File: config.mk
export PLATFORM = ihp-sg13g2
export DESIGN_NAME = tdm_demux_1to4
export DESIGN_NICKNAME = d
export VERILOG_FILES = /design/src/rtl/tdm_demux_1to4.sv
export SDC_FILE = /design/constraint.sdc
export NUM_CORES = 1
export LEC_CHECK = 0
export BUFFER_PORTS_ARGS = -buffer_cell sg13g2_buf_4
export CAP_MARGIN = 20
export CORE_MARGIN = 20
export CORE_UTILIZATION = 39
export CTS_BUF_LIST = sg13g2_buf_4 sg13g2_buf_8
export CTS_CLUSTER_SIZE = 6
export DETAILED_ROUTE_END_ITERATION = 12
export GPL_ROUTABILITY_DRIVEN = 0
export PLACE_DENSITY = 0.62
export SYNTH_ARGS = -nofsm -noshare
export SYNTH_HDL_FRONTEND = slang
export SYNTH_SLANG_ARGS = --single-unit
File: constraint.sdc
create_clock -name clk -period 1.27 [get_ports clk]
set_input_delay 0.127 -clock clk [delete_from_list [all_inputs] [get_ports clk]]
set_output_delay 0.127 -clock clk [all_outputs]
set_load 0.03 [all_outputs]
File: src/rtl/tdm_demux_1to4.sv
// tdm_demux_1to4: receives a 4:1 time-division multiplexed serial stream (slot 0 = channel A)
// and rebuilds four parallel WIDTH-bit words, MSB first.
//
// Ports:
//   clk         rising-edge clock
//   rst_n       asynchronous active-low reset
//   din         serial muxed data bit
//   din_valid   din carries a beat this cycle
//   frame_sync  marks a valid beat as slot 0 (channel A)
//   sel         slot the next valid beat is steered to (0=A .. 3=D)
//   out_a..d    last completed word per channel
//   out_valid   one-cycle pulse, out_a..out_d were just updated
//   locked      slot alignment established
//   sync_err    one-cycle pulse, frame_sync arrived at a non-zero slot
module tdm_demux_1to4 #(
  parameter int unsigned WIDTH = 8
) (
  input  logic             clk,
  input  logic             rst_n,
  input  logic             din,
  input  logic             din_valid,
  input  logic             frame_sync,
  output logic [1:0]       sel,
  output logic [WIDTH-1:0] out_a,
  output logic [WIDTH-1:0] out_b,
  output logic [WIDTH-1:0] out_c,
  output logic [WIDTH-1:0] out_d,
  output logic             out_valid,
  output logic             locked,
  output logic             sync_err
);

  localparam int unsigned CntW = (WIDTH > 1) ? $clog2(WIDTH) : 1;

  typedef enum logic [0:0] {StHunt, StLocked} state_e;

  state_e           state_q, state_d;
  logic [1:0]       sel_q, sel_d;
  logic [CntW-1:0]  cnt_q, cnt_d;
  logic [WIDTH-1:0] sh_q [4];
  logic [WIDTH-1:0] sh_d [4];
  logic [WIDTH-1:0] word_q [4];
  logic [WIDTH-1:0] word_d [4];
  logic             out_valid_q, out_valid_d;
  logic             sync_err_q, sync_err_d;

  always_comb begin
    state_d     = state_q;
    sel_d       = sel_q;
    cnt_d       = cnt_q;
    sh_d        = sh_q;
    word_d      = word_q;
    out_valid_d = 1'b0;
    sync_err_d  = 1'b0;

    if (din_valid) begin
      if (state_q == StHunt || (frame_sync && sel_q != 2'd0)) begin
        // Hunting, or a resync: only a framed beat matters, and it restarts slot 0 bit 0.
        if (frame_sync) begin
          sync_err_d = (state_q == StLocked);
          for (int i = 0; i < 4; i++) sh_d[i] = '0;
          sh_d[0] = {{(WIDTH-1){1'b0}}, din};
          cnt_d   = '0;
          sel_d   = 2'd1;
          state_d = StLocked;
        end
      end else begin
        sh_d[sel_q] = {sh_q[sel_q][WIDTH-2:0], din};
        sel_d       = sel_q + 2'd1;  // wraps 3 -> 0
        if (sel_q == 2'd3) begin
          if (cnt_q == CntW'(WIDTH - 1)) begin
            // Word set complete; old shift contents get fully overwritten by the next word.
            word_d      = sh_d;
            out_valid_d = 1'b1;
            cnt_d       = '0;
          end else begin
            cnt_d = cnt_q + CntW'(1);
          end
        end
      end
    end
  end

  always_ff @(posedge clk or negedge rst_n) begin
    if (!rst_n) begin
      state_q     <= StHunt;
      sel_q       <= 2'd0;
      cnt_q       <= '0;
      out_valid_q <= 1'b0;
      sync_err_q  <= 1'b0;
      for (int i = 0; i < 4; i++) begin
        sh_q[i]   <= '0;
        word_q[i] <= '0;
      end
    end else begin
      state_q     <= state_d;
      sel_q       <= sel_d;
      cnt_q       <= cnt_d;
      out_valid_q <= out_valid_d;
      sync_err_q  <= sync_err_d;
      for (int i = 0; i < 4; i++) begin
        sh_q[i]   <= sh_d[i];
        word_q[i] <= word_d[i];
      end
    end
  end

  assign sel       = sel_q;
  assign out_a     = word_q[0];
  assign out_b     = word_q[1];
  assign out_c     = word_q[2];
  assign out_d     = word_q[3];
  assign out_valid = out_valid_q;
  assign sync_err  = sync_err_q;
  assign locked    = (state_q == StLocked);

endmodule

==> flow_summary.json, run 1 <==
{
  "cpLargestDelayFamily": "simple AND/OR/NAND/NOR gates",
  "design.die.area_mm2": 0.0271,
  "clkTransAtPathRegs_ps": 30,
  "vias": 2145,
  "ys_ff_latch": 72,
  "cap_violations": 0,
  "power.density_mw_per_mm2": 713,
  "synth_area_per_cell_um2": 23.0,
  "peakVddDrop_uv": 27900,
  "area_growth_pct": 18.9,
  "dp_hpwl_mm": 6.97,
  "setup_viol": 0,
  "crit_chain": "nand2_2 > nor3_2 > nand3_1 > buf_4 > buf_2 > mux2_1",
  "coreArea_mm2": 0.0150,
  "hold_viol": 0,
  "cts_inserted_buffers": 17,
  "post-route-min-period_ps": 1180,
  "min_period_over_period_pct": 93.1,
  "n_tap_cell": 0,
  "clk_latency_ps": 330,
  "layout_common_cells": "72 x dfrbpq_1, 67 x mux2_1, 44 x buf_4",
  "synthMuxAreaShare_pct": 20.0,
  "slew_violations": 0,
  "grt.overflow.total": 0,
  "synth_xor_area_share_pct": 0.239,
  "synth_warnings": 1,
  "rsz0062_at_grt": "no",
  "wire_per_inst_um": 26.7,
  "syn-num-nets": 269,
  "ios": 42,
  "max_stage_delay_ps": 260,
  "final_common_cell": "dfrbpq_1",
  "yosys.area_share.simple_pct": 9.50,
  "violations": "max-fanout violations",
  "grt_usage_pct": 5.04,
  "synth_top_area_cell": "dfrbpq_1",
  "yosys.area.top_type_share_pct": 58.1,
  "finalSetupTns_ps": 0,
  "end_kind": "register",
  "post_dp_cell_area_mm2": 0.00674,
  "antenna_found_initial": 0,
  "drc": 0,
  "drt-pass1-iter-count": 4,
  "num_rows": 32,
  "start_util_pct": 40.4,
  "yosysUniqueCellTypes": 23,
  "path_buf_inv": 2,
  "grt_pass1_vias": 2391,
  "max_freq_mhz": 846,
  "min-delay-path-class": "in2reg",
  "ys_seq_area_share_pct": 58.1,
  "wirelength_mm": 9.46,
  "synth_comb_area_leader": "multiplexers",
  "cpMaxStageDelayCell": "dfrbpq_1",
  "grt_first_pass_wirelength_mm": 15.3,
  "synthTopCellsByArea": "dfrbpq_1 58%, mux2_1 20%, a21o_1 5.0%, and2_1 3.6%, buf_8 2.7%",
  "stdcell_area_mm2": 0.00722,
  "grt_max_degree": 17,
  "worst-path-max-fanout": 8,
  "syn_inst": 264,
  "fill_cells": 835,
  "numPortBuffers": 41,
  "crit_type": "reg2reg",
  "cts.sinks": 72,
  "tightestPinTransition_ps": 263,
  "clockBufferDepth": 2,
  "status": "complete, but fails checks",
  "start_kind": "register",
  "synth-compound-area-share_pct": 8.16,
  "fin_skew_ps": 3.18,
  "die_h_um": 165,
  "h-tree-depth": 4,
  "drive_above_1_share_pct": 22.0,
  "leakage_nw": 541,
  "ant_nets": 0,
  "cp.arrival_ps": 1400,
  "cts_tree": "built",
  "relSlewSlack_pct": 89.5,
  "required_ps": 1490,
  "first_iter_violations": 51,
  "diodes": 0,
  "die_x_um": 165,
  "viasPerCell": 6.06,
  "layout.nets": 353,
  "netlist_area_mm2": 0.00607,
  "drv_fanout": 1,
  "cts_resized": 0,
  "cts_root_buf": "buf_4"
}
-- worst paths after layout --
path | from | end | slack [ps] | cells after the start
setup / recovery | sel[0]$_DFFE_PN0P_ | out_c[3]$_DFFE_PN0P_ | 90 | 6
hold reg to reg | cnt_q[1]$_DFFE_PN0P_ | cnt_q[1]$_DFFE_PN0P_ | 290 | 2
setup reg to reg | sel[0]$_DFFE_PN0P_ | out_c[3]$_DFFE_PN0P_ | 90 | 6
hold / removal | din | sh_q[24]$_DFFE_PN0P_ | 30 | 2
min in group asynchronous | rst_n | out_c[6]$_DFFE_PN0P_ | 370 | 2
max in group asynchronous | rst_n | out_b[1]$_DFFE_PN0P_ | 470 | 4
-- per-stage QoR --
| step | hold slack, ps | worst slack, ps | utilization, % | power, W | std cells |
|---|---|---|---|---|---|
| floorplan | 224 | 160 | - | 0.00348 | 264 |
| global placement | 277 | 135 | 44.8 | 0.00358 | 326 |
| detailed placement | 282 | 98.1 | 44.8 | 0.00358 | 326 |
| CTS | 0.108 | 79.3 | 47.9 | 0.00518 | 353 |
| global route | 5.88 | 0.783 | 48.0 | 0.00531 | 354 |
| finish | 27.2 | 87.8 | 48.0 | 0.00514 | 354 |
-- logic make-up after synthesis --
group,count (synthesis)
AOI/OAI and AO/OA,45
muxes,67
buffers and inverters,17
xor gates and xnor gates,1
DFF,72
and+or+nand+nor,62
-- cell usage after synthesis --
library cell	number
inv_1	5
buf_2	3
mux2_1	67
inv_2	1
nand2_1	18
nand2b_1	2
a21oi_1	8
buf_4	1
nand3_1	2
nor4_2	1
nor3_1	3
nor2_1	2
dfrbpq_1	72
or3_1	1
and2_1	24
nand3b_1	1
o21ai_1	13
xnor2_1	1
nor3_2	3
nor2_2	4
nand2_2	1
a21o_1	24
buf_8	7
-- state kept, by name, summed over array words and instances (netlist names) --
name       cells
sh_q          32
out_a          8
out_b          8
out_c          8
out_d          8
cnt_q          3
sel            2
locked         1
out_valid      1
sync_err       1
-- power by group --
| part | switching [W] | internal [W] | total, W |
|---|---|---|---|
| Sequential | 0.0000437 | 0.00316 | 0.00320 |
| Combinational | 0.000178 | 0.000173 | 0.000351 |
| Clock | 0.000624 | 0.000967 | 0.00159 |
-- repair_timing --
action	CTS	global route
hold buffers	2	1
setup buffers	0	0
hold endpoints to repair	5	2
-- routing by layer --
metal / wire (um) / global-route usage (%)
Metal4: 51 / 0
Metal3: 4140 / 8.03
Metal5: 0 / 0
Metal2: 5280 / 12.6
-- final cells by class --
class	instances	area, um^2	share of cell area, %
multi-input cells	175	2300	31.9
clock inverters	8	43.5	0.603
clock buffers	17	392	5.43
inverters	6	34.5	0.478
flip-flops and latches	72	3530	48.9
repair buffers	76	920	12.7
No activity file was read; power rests on OpenSTA's default activity.
==> run 2: changes to the inputs <==
==> constraint.sdc (replaced) <==
create_clock -name clk -period 1.1 [get_ports clk]
set_input_delay 0.11 -clock clk [delete_from_list [all_inputs] [get_ports clk]]
set_output_delay 0.11 -clock clk [all_outputs]
set_load 0.03 [all_outputs]
==> flow_summary.json, run 2 (same netlist as run 1, synthesis figures left out) <==
{
  "vias": 2130,
  "cp.arrival_ps": 1300,
  "layout_setup_ws_ps": 18.0,
  "critPathCapture": "out_d[7]$_DFFE_PN0P_",
  "start_kind": "register",
  "reg2reg_depth": 6,
  "final_cells": 373,
  "crit_type": "reg2reg",
  "cap_violations": 0,
  "tightestPinTransition_ps": 239,
  "wire_per_inst_um": 24.9,
  "required_ps": 1310,
  "stdcell_area_mm2": 0.00752,
  "dp_hpwl_mm": 6.79,
  "cts_root_buf": "buf_4",
  "regToRegSetupSlack_ps": 20,
  "power.density_mw_per_mm2": 797,
  "final_common_cell": "dfrbpq_1",
  "layout_common_cells": "69 x dfrbpq_1, 67 x mux2_1, 44 x buf_4",
  "die_h_um": 165,
  "cts_tree": "built",
  "post_dp_cell_area_mm2": 0.00683,
  "wirelength_mm": 9.30,
  "ant_nets": 0,
  "min_period_over_period_pct": 98.4,
  "cpLargestDelayFamily": "simple AND/OR/NAND/NOR gates",
  "setup_viol": 0,
  "r2r_start": "cnt_q[0]$_DFFE_PN0P_",
  "grt.overflow.total": 0,
  "largest_reg_flops": 32,
  "regMostFlops": "sh_q",
  "cp.depth": 6,
  "min-delay-path-class": "in2reg",
  "finalSetupTns_ps": 0,
  "worst-path-max-fanout": 8,
  "relSlewSlack_pct": 90.5,
  "drt-pass1-iter-count": 4,
  "max_freq_mhz": 924,
  "crit_chain": "nand3_1 > nor3_2 > nand3_1 > buf_4 > buf_8 > mux2_1",
  "slew_violations": 0,
  "cpMaxStageDelayCell": "dfrbpq_2",
  "n_tap_cell": 0,
  "crit_path_frequent_cell": "nand3_1",
  "start_util_pct": 40.4,
  "max_stage_delay_ps": 190,
  "r2r-end": "out_d[7]$_DFFE_PN0P_",
  "viasPerCell": 5.71,
  "hold_viol": 0,
  "numPlacedInstances": 332,
  "first_iter_violations": 55,
  "cp-startpoint": "cnt_q[0]$_DFFE_PN0P_",
  "rsz0062_at_grt": "yes",
  "total_power_w": 0.00599,
  "area_growth_pct": 23.8,
  "diodes": 0,
  "grt_max_degree": 17,
  "leakage_nw": 527,
  "grt_pass1_vias": 2315,
  "clk_latency_ps": 330,
  "grt_usage_pct": 4.85,
  "drv_fanout": 1,
  "path_buf_inv": 2,
  "design.die.area_mm2": 0.0271,
  "end_kind": "register",
  "peakVddDrop_uv": 7850,
  "pre_cts_slack_ps": -8.54,
  "numPortBuffers": 41,
  "fin_skew_ps": 4.92,
  "coreArea_mm2": 0.0150,
  "layout.nets": 365,
  "cts_inserted_buffers": 17,
  "num_rows": 32,
  "die_x_um": 165,
  "ios": 42,
  "status": "complete, but fails checks",
  "post-route-min-period_ps": 1080,
  "clkTransAtPathRegs_ps": 30,
  "drc": 0,
  "h-tree-depth": 4,
  "cts.sinks": 72,
  "antenna_found_initial": 0,
  "clockBufferDepth": 2,
  "drive_above_1_share_pct": 25.5,
  "grt_first_pass_wirelength_mm": 14.6,
  "violations": "max-fanout violations"
}
## run 2: how the worst min path moves through the flow
| stage | from | endpoint | slack [ps] | depth (start not counted) |
|---|---|---|---|---|
| CTS | frame_sync | locked$_DFFE_PN0P_ | 9 | 3 |
| detailed placement | cnt_q[1]$_DFFE_PN0P_ | cnt_q[1]$_DFFE_PN0P_ | 280 | 2 |
| global route | din | sh_q[24]$_DFFE_PN0P_ | 2 | 2 |
| global placement | sh_q[31]$_DFFE_PN0P_ | sh_q[31]$_DFFE_PN0P_ | 280 | 2 |
| finish | din | sh_q[24]$_DFFE_PN0P_ | 20 | 2 |
| floorplan | rst_n | cnt_q[0]$_DFFE_PN0P_ | 210 | 0 |
## run 2: routing by layer
metal	vias up	track usage, %	wire length, um
Metal5	-	0	0
Metal4	0	0	33
Metal3	6	7.78	4060
Metal2	932	12.1	5210
Metal1	1192	-	-
## run 2: through the flow
stage               hold slack (ps)  util, %
finish                         20.2     50.0
global route                   1.65     50.0
CTS                            8.80     48.7
detailed placement              277     45.4
global placement                280     45.4
floorplan                       207        -
## run 2: layout make-up
class / count / area, um^2
Multi-Input combinational cell: 175 / 2300
Timing Repair Buffer: 88 / 1170
Clock inverter: 15 / 81.6
Sequential cell: 72 / 3530
Inverter: 6 / 36.3
Clock buffer: 17 / 392
Fill cell: 832 / 7520
## run 2: power breakdown
group / internal [W] / switching, W / total [W]
Sequential: 0.00365 / 0.0000501 / 0.00370
Clock: 0.00114 / 0.000736 / 0.00187
Combinational: 0.000213 / 0.000208 / 0.000421
## run 2: timing repair
| item | in CTS | in global routing |
|---|---|---|
| pin swaps | 2 | 5 |
| setup buffers | 1 | 7 |
| hold buffers | 1 | 0 |
| cloned | 0 | 0 |
| hold endpoints to repair | 1 | 0 |
| resized for setup | 0 | 14 |
| setup endpoints to repair | 18 | 33 |
==> run 3: changes to the inputs <==
--- a/config.mk
+++ b/config.mk
@@ -5,15 +5,15 @@
 export SDC_FILE = /design/constraint.sdc
 export NUM_CORES = 1
 export LEC_CHECK = 0
-export BUFFER_PORTS_ARGS = -buffer_cell sg13g2_buf_4
 export CAP_MARGIN = 20
 export CORE_MARGIN = 20
 export CORE_UTILIZATION = 39
 export CTS_BUF_LIST = sg13g2_buf_4 sg13g2_buf_8
 export CTS_CLUSTER_SIZE = 6
 export DETAILED_ROUTE_END_ITERATION = 12
+export DONT_BUFFER_PORTS = 1
 export GPL_ROUTABILITY_DRIVEN = 0
-export PLACE_DENSITY = 0.62
+export PLACE_DENSITY = 0.58
 export SYNTH_ARGS = -nofsm -noshare
 export SYNTH_HDL_FRONTEND = slang
 export SYNTH_SLANG_ARGS = --single-unit
==> constraint.sdc (replaced) <==
create_clock -name clk -period 1.2 [get_ports clk]
set_input_delay 0.12 -clock clk [delete_from_list [all_inputs] [get_ports clk]]
set_output_delay 0.12 -clock clk [all_outputs]
set_load 0.03 [all_outputs]
==> flow_summary.json, run 3 (same netlist as run 1, synthesis figures left out) <==
{
  "cap_violations": 0,
  "diodes": 0,
  "start_util_pct": 40.4,
  "post-route-min-period_ps": 1160,
  "drv_fanout": 1,
  "end_kind": "register",
  "start_kind": "register",
  "cp.arrival_ps": 1370,
  "wire_per_inst_um": 30.5,
  "min_period_over_period_pct": 96.7,
  "min-delay-path-class": "in2async",
  "grt.overflow.total": 0,
  "required_ps": 1410,
  "finalSetupTns_ps": 0,
  "grt_pass1_vias": 2162,
  "layout_common_cells": "72 x dfrbpq_1, 67 x mux2_1, 24 x and2_1, 24 x a21o_1, 20 x buf_8",
  "antenna_found_initial": 0,
  "seqCellArea_mm2": 0.00353,
  "n_tap_cell": 0,
  "vias": 1994,
  "max_freq_mhz": 862,
  "cts_root_buf": "buf_4",
  "fin_skew_ps": 5.31,
  "largest_reg_flops": 32,
  "crit_type": "reg2reg",
  "leakage_nw": 564,
  "clockBufferDepth": 2,
  "die_x_um": 165,
  "clk_latency_ps": 340,
  "cts_tree": "built",
  "design.die.area_mm2": 0.0271,
  "final_cells": 310,
  "grt_max_degree": 73,
  "drt-pass1-iter-count": 4,
  "dp_hpwl_mm": 6.18,
  "status": "complete, but fails checks",
  "ios": 42,
  "relSlewSlack_pct": 89.7,
  "numPlacedInstances": 277,
  "regMostFlops": "sh_q",
  "h-tree-depth": 4,
  "first_iter_violations": 100,
  "final_common_cell": "dfrbpq_1",
  "cts.sinks": 72,
  "die_h_um": 165,
  "drive_above_1_share_pct": 12.3,
  "power.density_mw_per_mm2": 808,
  "hold_viol": 72,
  "drc": 0,
  "timing.hold.ws_ps": -110,
  "layout.nets": 309,
  "multi_input_area_mm2": 0.00230,
  "tightestPinTransition_ps": 259,
  "violations": "negative hold slack, max-fanout violations",
  "grt_usage_pct": 4.94,
  "peakVddDrop_uv": 10000,
  "viasPerCell": 6.43,
  "setup_viol": 0,
  "clkTransAtPathRegs_ps": 30,
  "num_rows": 32,
  "worst-path-max-fanout": 8,
  "fill_cells": 865,
  "ant_nets": 0,
  "area_growth_pct": 9.89,
  "numPortBuffers": 0,
  "slew_violations": 0,
  "grt_first_pass_wirelength_mm": 14.7,
  "coreArea_mm2": 0.0150,
  "wirelength_mm": 9.44,
  "cts_inserted_buffers": 17
}
[run 3: cell types whose count changed in the layout (fill, tap and decap cells not counted)]
cell           change
dfrbpq_1           +3
dlygate4sd3_1      +4
buf_4             -40
buf_8              -3
buf_16             -2
inv_2              -1
buf_2              -8
dfrbpq_2           -3
inv_1              -6
buf_1              -7
[run 3: final cells by class]
| cell class | count | share of cell area, % |
|---|---|---|
| Clock buffer | 17 | 5.87 |
| Clock inverter | 8 | 0.653 |
| Inverter | 6 | 0.517 |
| Multi-Input combinational cell | 175 | 34.5 |
| Sequential cell | 72 | 52.9 |
| Timing Repair Buffer | 32 | 5.58 |
[run 3: path summary, 6_finish.rpt]
path,from,endpoint,slack [ps],depth (start not counted)
worst max-delay path,locked$_DFFE_PN0P_,out_b[2]$_DFFE_PN0P_,40,7
worst min-delay path,rst_n,out_valid$_DFF_PN0_,-110,0
worst max register to register,locked$_DFFE_PN0P_,out_b[2]$_DFFE_PN0P_,40,7
worst min register to register,cnt_q[1]$_DFFE_PN0P_,cnt_q[1]$_DFFE_PN0P_,290,2
max in group asynchronous,rst_n,out_b[6]$_DFFE_PN0P_,1280,0
min in group clk,frame_sync,cnt_q[0]$_DFFE_PN0P_,60,3
[run 3: power by group]
part | internal, W | switching [W]
Combinational | 0.000163 | 0.000155
Clock | 0.00102 | 0.000652
Sequential | 0.00334 | 0.0000509
[run 3: critical path, cell delays in order (launching register included)]
cell,delay [ps]
dfrbpq_1,230
nand3_1,150
nor3_2,120
nand3_1,100
buf_4,110
buf_8,80
buf_4,100
mux2_1,140
[run 3: through the flow]
step	instance area [um^2]	total power, W	worst slack, ps	util, %	hold slack (ps)
6_report	6670	0.00539	39.3	44.4	-110
5_1_grt	6670	0.00557	-38.9	44.4	-120
4_1_cts	6580	0.00542	35.6	43.7	-105
3_3_place_gp	6090	0.00372	95.0	40.5	220
3_5_place_dp	6090	0.00372	60.0	40.5	225
2_1_floorplan	6070	0.00368	89.7	-	217
[run 3: what timing repair did]
item	in CTS	in global routing
gates resized for setup	0	2
hold buffers	3	2
setup buffers	0	3
setup endpoints to repair	0	16
hold endpoints to repair	82	74
[run 3: per-layer routing]
layer	track usage, %	wire length [um]	up-vias
Metal5	0	0	-
Metal4	0	25	0
Metal3	7.65	4220	11
Metal2	12.7	5200	918
Metal1	-	-	1065
